===== src/rtl/aes_pkg.sv =====
// Shared constants and types for the AES-128 round-key storage.
// The half_we helper maps the write pointer's LSB onto the RAM's half-word enables.
package aes_pkg;
  localparam int AES_NUM_ROUND_KEYS = 11;
  localparam int AES_KEY_W          = 128;
  localparam int AES_HALF_W         = 64;

  typedef logic [AES_KEY_W-1:0] round_key_t;

  // Even half-pointer fills the upper half of a key, odd fills the lower half.
  function automatic logic [1:0] half_we(input logic wr_lsb);
    return wr_lsb ? 2'b01 : 2'b10;
  endfunction
endpackage


===== src/rtl/aes_keyram_bram.sv =====
// Simple dual-port RAM with half-word write enables and a read-first registered read port.
// Contents power up to zero and are never cleared by rst; rst only clears the read register.
module aes_keyram_bram
  import aes_pkg::*;
#(
  parameter int DEPTH = AES_NUM_ROUND_KEYS,
  parameter int W     = AES_KEY_W,
  parameter int AW    = $clog2(DEPTH)
) (
  input  logic          clk,
  input  logic          rst,
  input  logic [1:0]    i_wr_en,
  input  logic [AW-1:0] i_wr_addr,
  input  logic [W-1:0]  i_wr_data,
  input  logic [AW-1:0] i_rd_addr,
  output logic [W-1:0]  o_rd_data
);
  localparam int HW = W / 2;

  logic [W-1:0] r_mem [DEPTH] = '{default: '0};
  logic [W-1:0] r_rd_data;

  always_ff @(posedge clk) begin
    if (i_wr_en[1]) r_mem[i_wr_addr][W-1:HW] <= i_wr_data[W-1:HW];
    if (i_wr_en[0]) r_mem[i_wr_addr][HW-1:0] <= i_wr_data[HW-1:0];
  end

  // Separate process from the write so a same-address read sees the old word.
  always_ff @(posedge clk or posedge rst) begin
    if (rst) r_rd_data <= '0;
    else     r_rd_data <= r_mem[i_rd_addr];
  end

  assign o_rd_data = r_rd_data;
endmodule


===== src/rtl/aes_128_keyram.sv =====
// AES-128 round-key store: key expansion writes 64-bit halves, the round datapath
// reads a full registered 128-bit key and steps to the next one on each key_ready.
module aes_128_keyram
  import aes_pkg::*;
#(
  parameter int NUM_KEYS = AES_NUM_ROUND_KEYS,
  parameter int HALF_W   = AES_HALF_W
) (
  input  logic                clk,
  input  logic                kill,
  input  logic                en_wr,
  input  logic [HALF_W-1:0]   key_round_wr,
  input  logic                key_ready,
  output logic [2*HALF_W-1:0] key_round_rd
);
  localparam int WPW = $clog2(2 * NUM_KEYS);
  localparam int RPW = $clog2(NUM_KEYS);
  localparam logic [WPW-1:0] WR_LAST = WPW'(2 * NUM_KEYS - 1);
  localparam logic [RPW-1:0] RD_LAST = RPW'(NUM_KEYS - 1);

  logic [WPW-1:0]      r_wr_ptr;
  logic [RPW-1:0]      r_rd_ptr;
  logic [1:0]          w_we;
  logic [2*HALF_W-1:0] w_wr_data;
  logic [2*HALF_W-1:0] w_rd_data;

  // A write coinciding with a reset edge is discarded.
  assign w_we      = (en_wr && !kill) ? half_we(r_wr_ptr[0]) : 2'b00;
  assign w_wr_data = {2{key_round_wr}};

  always_ff @(posedge clk or posedge kill) begin
    if (kill)       r_wr_ptr <= '0;
    else if (en_wr) r_wr_ptr <= (r_wr_ptr == WR_LAST) ? '0 : r_wr_ptr + WPW'(1);
  end

  always_ff @(posedge clk or posedge kill) begin
    if (kill)           r_rd_ptr <= '0;
    else if (key_ready) r_rd_ptr <= (r_rd_ptr == RD_LAST) ? '0 : r_rd_ptr + RPW'(1);
  end

  aes_keyram_bram #(
    .DEPTH (NUM_KEYS),
    .W     (2 * HALF_W),
    .AW    (RPW)
  ) u_bram (
    .clk       (clk),
    .rst       (kill),
    .i_wr_en   (w_we),
    .i_wr_addr (r_wr_ptr[WPW-1:1]),
    .i_wr_data (w_wr_data),
    .i_rd_addr (r_rd_ptr),
    .o_rd_data (w_rd_data)
  );

  assign key_round_rd = w_rd_data;
endmodule


===== config.mk =====
export PLATFORM = asap7
export DESIGN_NAME = aes_128_keyram
export DESIGN_NICKNAME = d
export VERILOG_FILES = /design/src/rtl/aes_pkg.sv /design/src/rtl/aes_keyram_bram.sv /design/src/rtl/aes_128_keyram.sv
export SDC_FILE = /design/constraint.sdc
export NUM_CORES = 1
export LEC_CHECK = 0
export BUFFER_PORTS_ARGS = -buffer_cell BUFx2_ASAP7_75t_R
export CAP_MARGIN = 20
export CORE_MARGIN = 2
export CORE_UTILIZATION = 38
export CORNER = BC
export CTS_BUF_LIST = BUFx4_ASAP7_75t_R BUFx8_ASAP7_75t_R
export DETAILED_ROUTE_END_ITERATION = 6
export GPL_TIMING_DRIVEN = 0
export PLACE_DENSITY_LB_ADDON = 0.25
export SYNTH_ARGS = -nofsm -noshare
export SYNTH_HDL_FRONTEND = slang
export SYNTH_SLANG_ARGS = --single-unit

===== constraint.sdc =====
# times in ps, capacitances in fF
create_clock -name clk -period 382 [get_ports clk]
set_input_delay 38.2 -clock clk [delete_from_list [all_inputs] [get_ports clk]]
set_output_delay 38.2 -clock clk [all_outputs]
set_load 1 [all_outputs]

==> out/metrics.yaml <==
rr_worst_depth: 8
grt_pass1_wl_um: 47300
cts_buffers: 192
finalWorstPathRequiredPeriod_ps: 309
worstMarginPinSlew_ps: 201
ys_warn_count: 1
skew_ps: 8.05
start_util_pct: 38.2
cp.required_ps: 463
finalHoldViolations: 0
crit_path_end_kind: "register"
synth_fa_ha_area_share_pct: 0
die_area_um2: 3180
core_um2: 2720
cp-start-kind: "register"
dr.pass1.iters: 6
p_leak_uw: 0.706
powerDensity_nw_per_um2: 28500
die_h_um: 56.4
fp.dieW_um: 56.4
vias: 78600
wirelength_um: 34900
grt_usage_pct: 12.6
ys_seq_elements: 1545
synth_cells: 7925
h-tree-depth: 4
grt_max_degree: 47
root_buffer: "BUFx8"
ys_seq_area_share_pct: 44.4
drv_cap: 0
grt_pass1_vias: 68200
fin_crit_sh_pct: 80.8
synth_compound_area_share_pct: 29.6
power_uw: 33000
status: "finished, final reports clean"
synth_comb_area_leader: "compound AO/OA/AOI/OAI gates"
min_delay_path_depth: 6
ios: 196
rsz0062_at_grt: "false"
peakVddDrop_mv: 7.41
crit_type: "reg2reg"
nets: 8910
synthSimpleGateAreaFrac_pct: 16.2
drive_gt1_share_pct: 34.2
post-route-drc-count: 0
syn_avg_cell_area_um2: 0.131
cts_sinks: 1545
synth.distinct_cells: 33
max_stage_delay_ps: 49
synth_xor_area_share_pct: 0.0616
synth_top_area_share_pct: 39.4
finalSetupTns_ps: 0
cp_max_fo: 10
hpwlAfterDp_um: 24600
report.final.slew_viol_count: 0
clk_path_buf_depth: 4
ant_nets: 0
cp_cell_sequence: "BUFx2 -> INVx1 -> BUFx3 -> BUFx2 -> BUFx2 -> AO21x1 -> AOI22x1 -> AO31x2"
cts_tree: "done"
drt_iter0_drc: 1798
placementRows: 193
place_congestion: 0.602
cp_common_cell: "BUFx2"
clock_latency_ps: 100
dp_cells: 8839
hold_ws_ps: 14.2
overflow: 0
final_cell_mix: "1493 x AO21x1, 1408 x DFFHQNx1, 1126 x BUFx2"
clk_transition_reported_paths_ps: 13
synthTopCellsByArea: "DFFHQNx1 39%, AO21x1 13%, NOR2x1 5.4%, DFFASRHQNx1 5.0%, AND2x2 4.4%"
final_common_cell: "AO21x1"
io_buffers: 194
setup_viol: 0
critPathSlowestCell: "BUFx2"
final_area_um2: 1160
slew_headroom_pct: 37.1
syn2layout_area_growth_pct: 11.2
yosysTopAreaCell: "DFFHQNx1"
mappedNetlistArea_um2: 1040
place_area_um2: 1080
antenna_cells: 0
cts_setup_buffers: 0
hold_class: "in2reg"
wl_per_cell_um: 3.65
instances_no_fill: 9557
fmaxAchievable_mhz: 3240
via_per_inst: 8.23
crit_arrival_ps: 390
[what timing repair did]
item,CTS,global route
resized for setup,0,0
hold buffers,390,0
hold endpoints to repair,1445,0
endpoints found under the setup margin,0,0
[state kept, by name (all words and copies together) (netlist names)]
signal / count
r_rd_ptr: 4
u_bram.o_rd_data: 128
u_bram.r_mem: 1408
r_wr_ptr: 5
[per-layer routing]
layer | part of all wire, % | track usage [%] | wire [um]
M6 | 0.17 | 0.106 | 59
M3 | 48 | 25.9 | 16700
M4 | 12 | 4.03 | 4030
M5 | 2.9 | 2.41 | 1020
M2 | 37 | 29.1 | 13000
M7 | 0.020 | 0.0243 | 7
[per-stage QoR]
stage               util [%]  worst slack [ps]
floorplan                  -              87.0
detailed placement      39.6              84.9
CTS                     42.5              71.7
global route            42.5              63.1
global placement        39.6              8.03
finish                  42.5              73.2
[final cells by class]
type | instances | area [um2]
buffer | 797 | 67.9
clock inverter | 22 | 1.57
tie | 137 | 5.99
tap | 581 | 16.9
multi-input combinational | 4803 | 477
timing repair buffer | 587 | 43.5
clock buffer | 306 | 49.0
inverter | 779 | 34.1
fill | 13700 | 1570
sequential | 1545 | 463
[critical path, delay by kind of cell, from the launching register on]
kind / cells / cell delay (ps)
DFF: 1 / 39
buffers and inverters: 5 / 158
AOI/OAI and AO/OA: 3 / 61
[logic make-up (layout without fill, tap and decap cells)]
kind of cell / count (synthesis) / after routing
xor+xnor: 4 / 4
buf+inv: 1576 / 2491
compound gates: 2891 / 2891
other cells: 1 / 137
flops: 1545 / 1545
simple gates: 1908 / 1908
[Yosys cell counts]
cell type    instances
AO21x1            1493
DFFHQNx1          1408
INVx1              776
NOR2x1             646
BUFx2              542
AND2x2             521
AND3x1             389
OA21x2             323
AOI21x1            320
AOI22x1            256
AO21x2             240
DFFASRHQNx1        137
NAND2x1            134
OA211x2            130
OR3x1              129
AO31x2             128
BUFx3               96
BUFx6f              76
BUFx4               70
OR4x1               66
BUFx4f              11
AND5x1               8
AND4x1               6
NAND2x2              4
XNOR2x2              4
AND2x4               2
AND4x2               2
BUFx12f              2
INVx2                2
INVx3                1
OAI21x1              1
OR5x1                1
TIEHIx1              1
[path summary, 6_finish.rpt]
| kind | slack (ps) | start | end |
|---|---|---|---|
| worst max register to register | 73 | r_rd_ptr[0] | u_bram.o_rd_data[125] |
| min in group asynchronous | 22 | kill | r_rd_ptr[2] |
| worst max-delay path | 73 | r_rd_ptr[0] | u_bram.o_rd_data[125] |
| max in group asynchronous | 262 | kill | u_bram.o_rd_data[30] |
| worst min register to register | 45 | u_bram.r_mem[9][16] | u_bram.r_mem[9][16] |
| worst min-delay path | 14 | key_round_wr[62] | u_bram.r_mem[5][62] |
[where the power goes]
part | switching (uW) | internal (uW) | total [uW] | leakage [uW]
combinational | 7500 | 7060 | 14600 | 0.440
sequential | 1710 | 11100 | 12800 | 0.223
clock | 2340 | 3270 | 5610 | 0.0429
total | 11500 | 21400 | 33000 | 0.706
No activity file was read; power rests on OpenSTA's default activity.
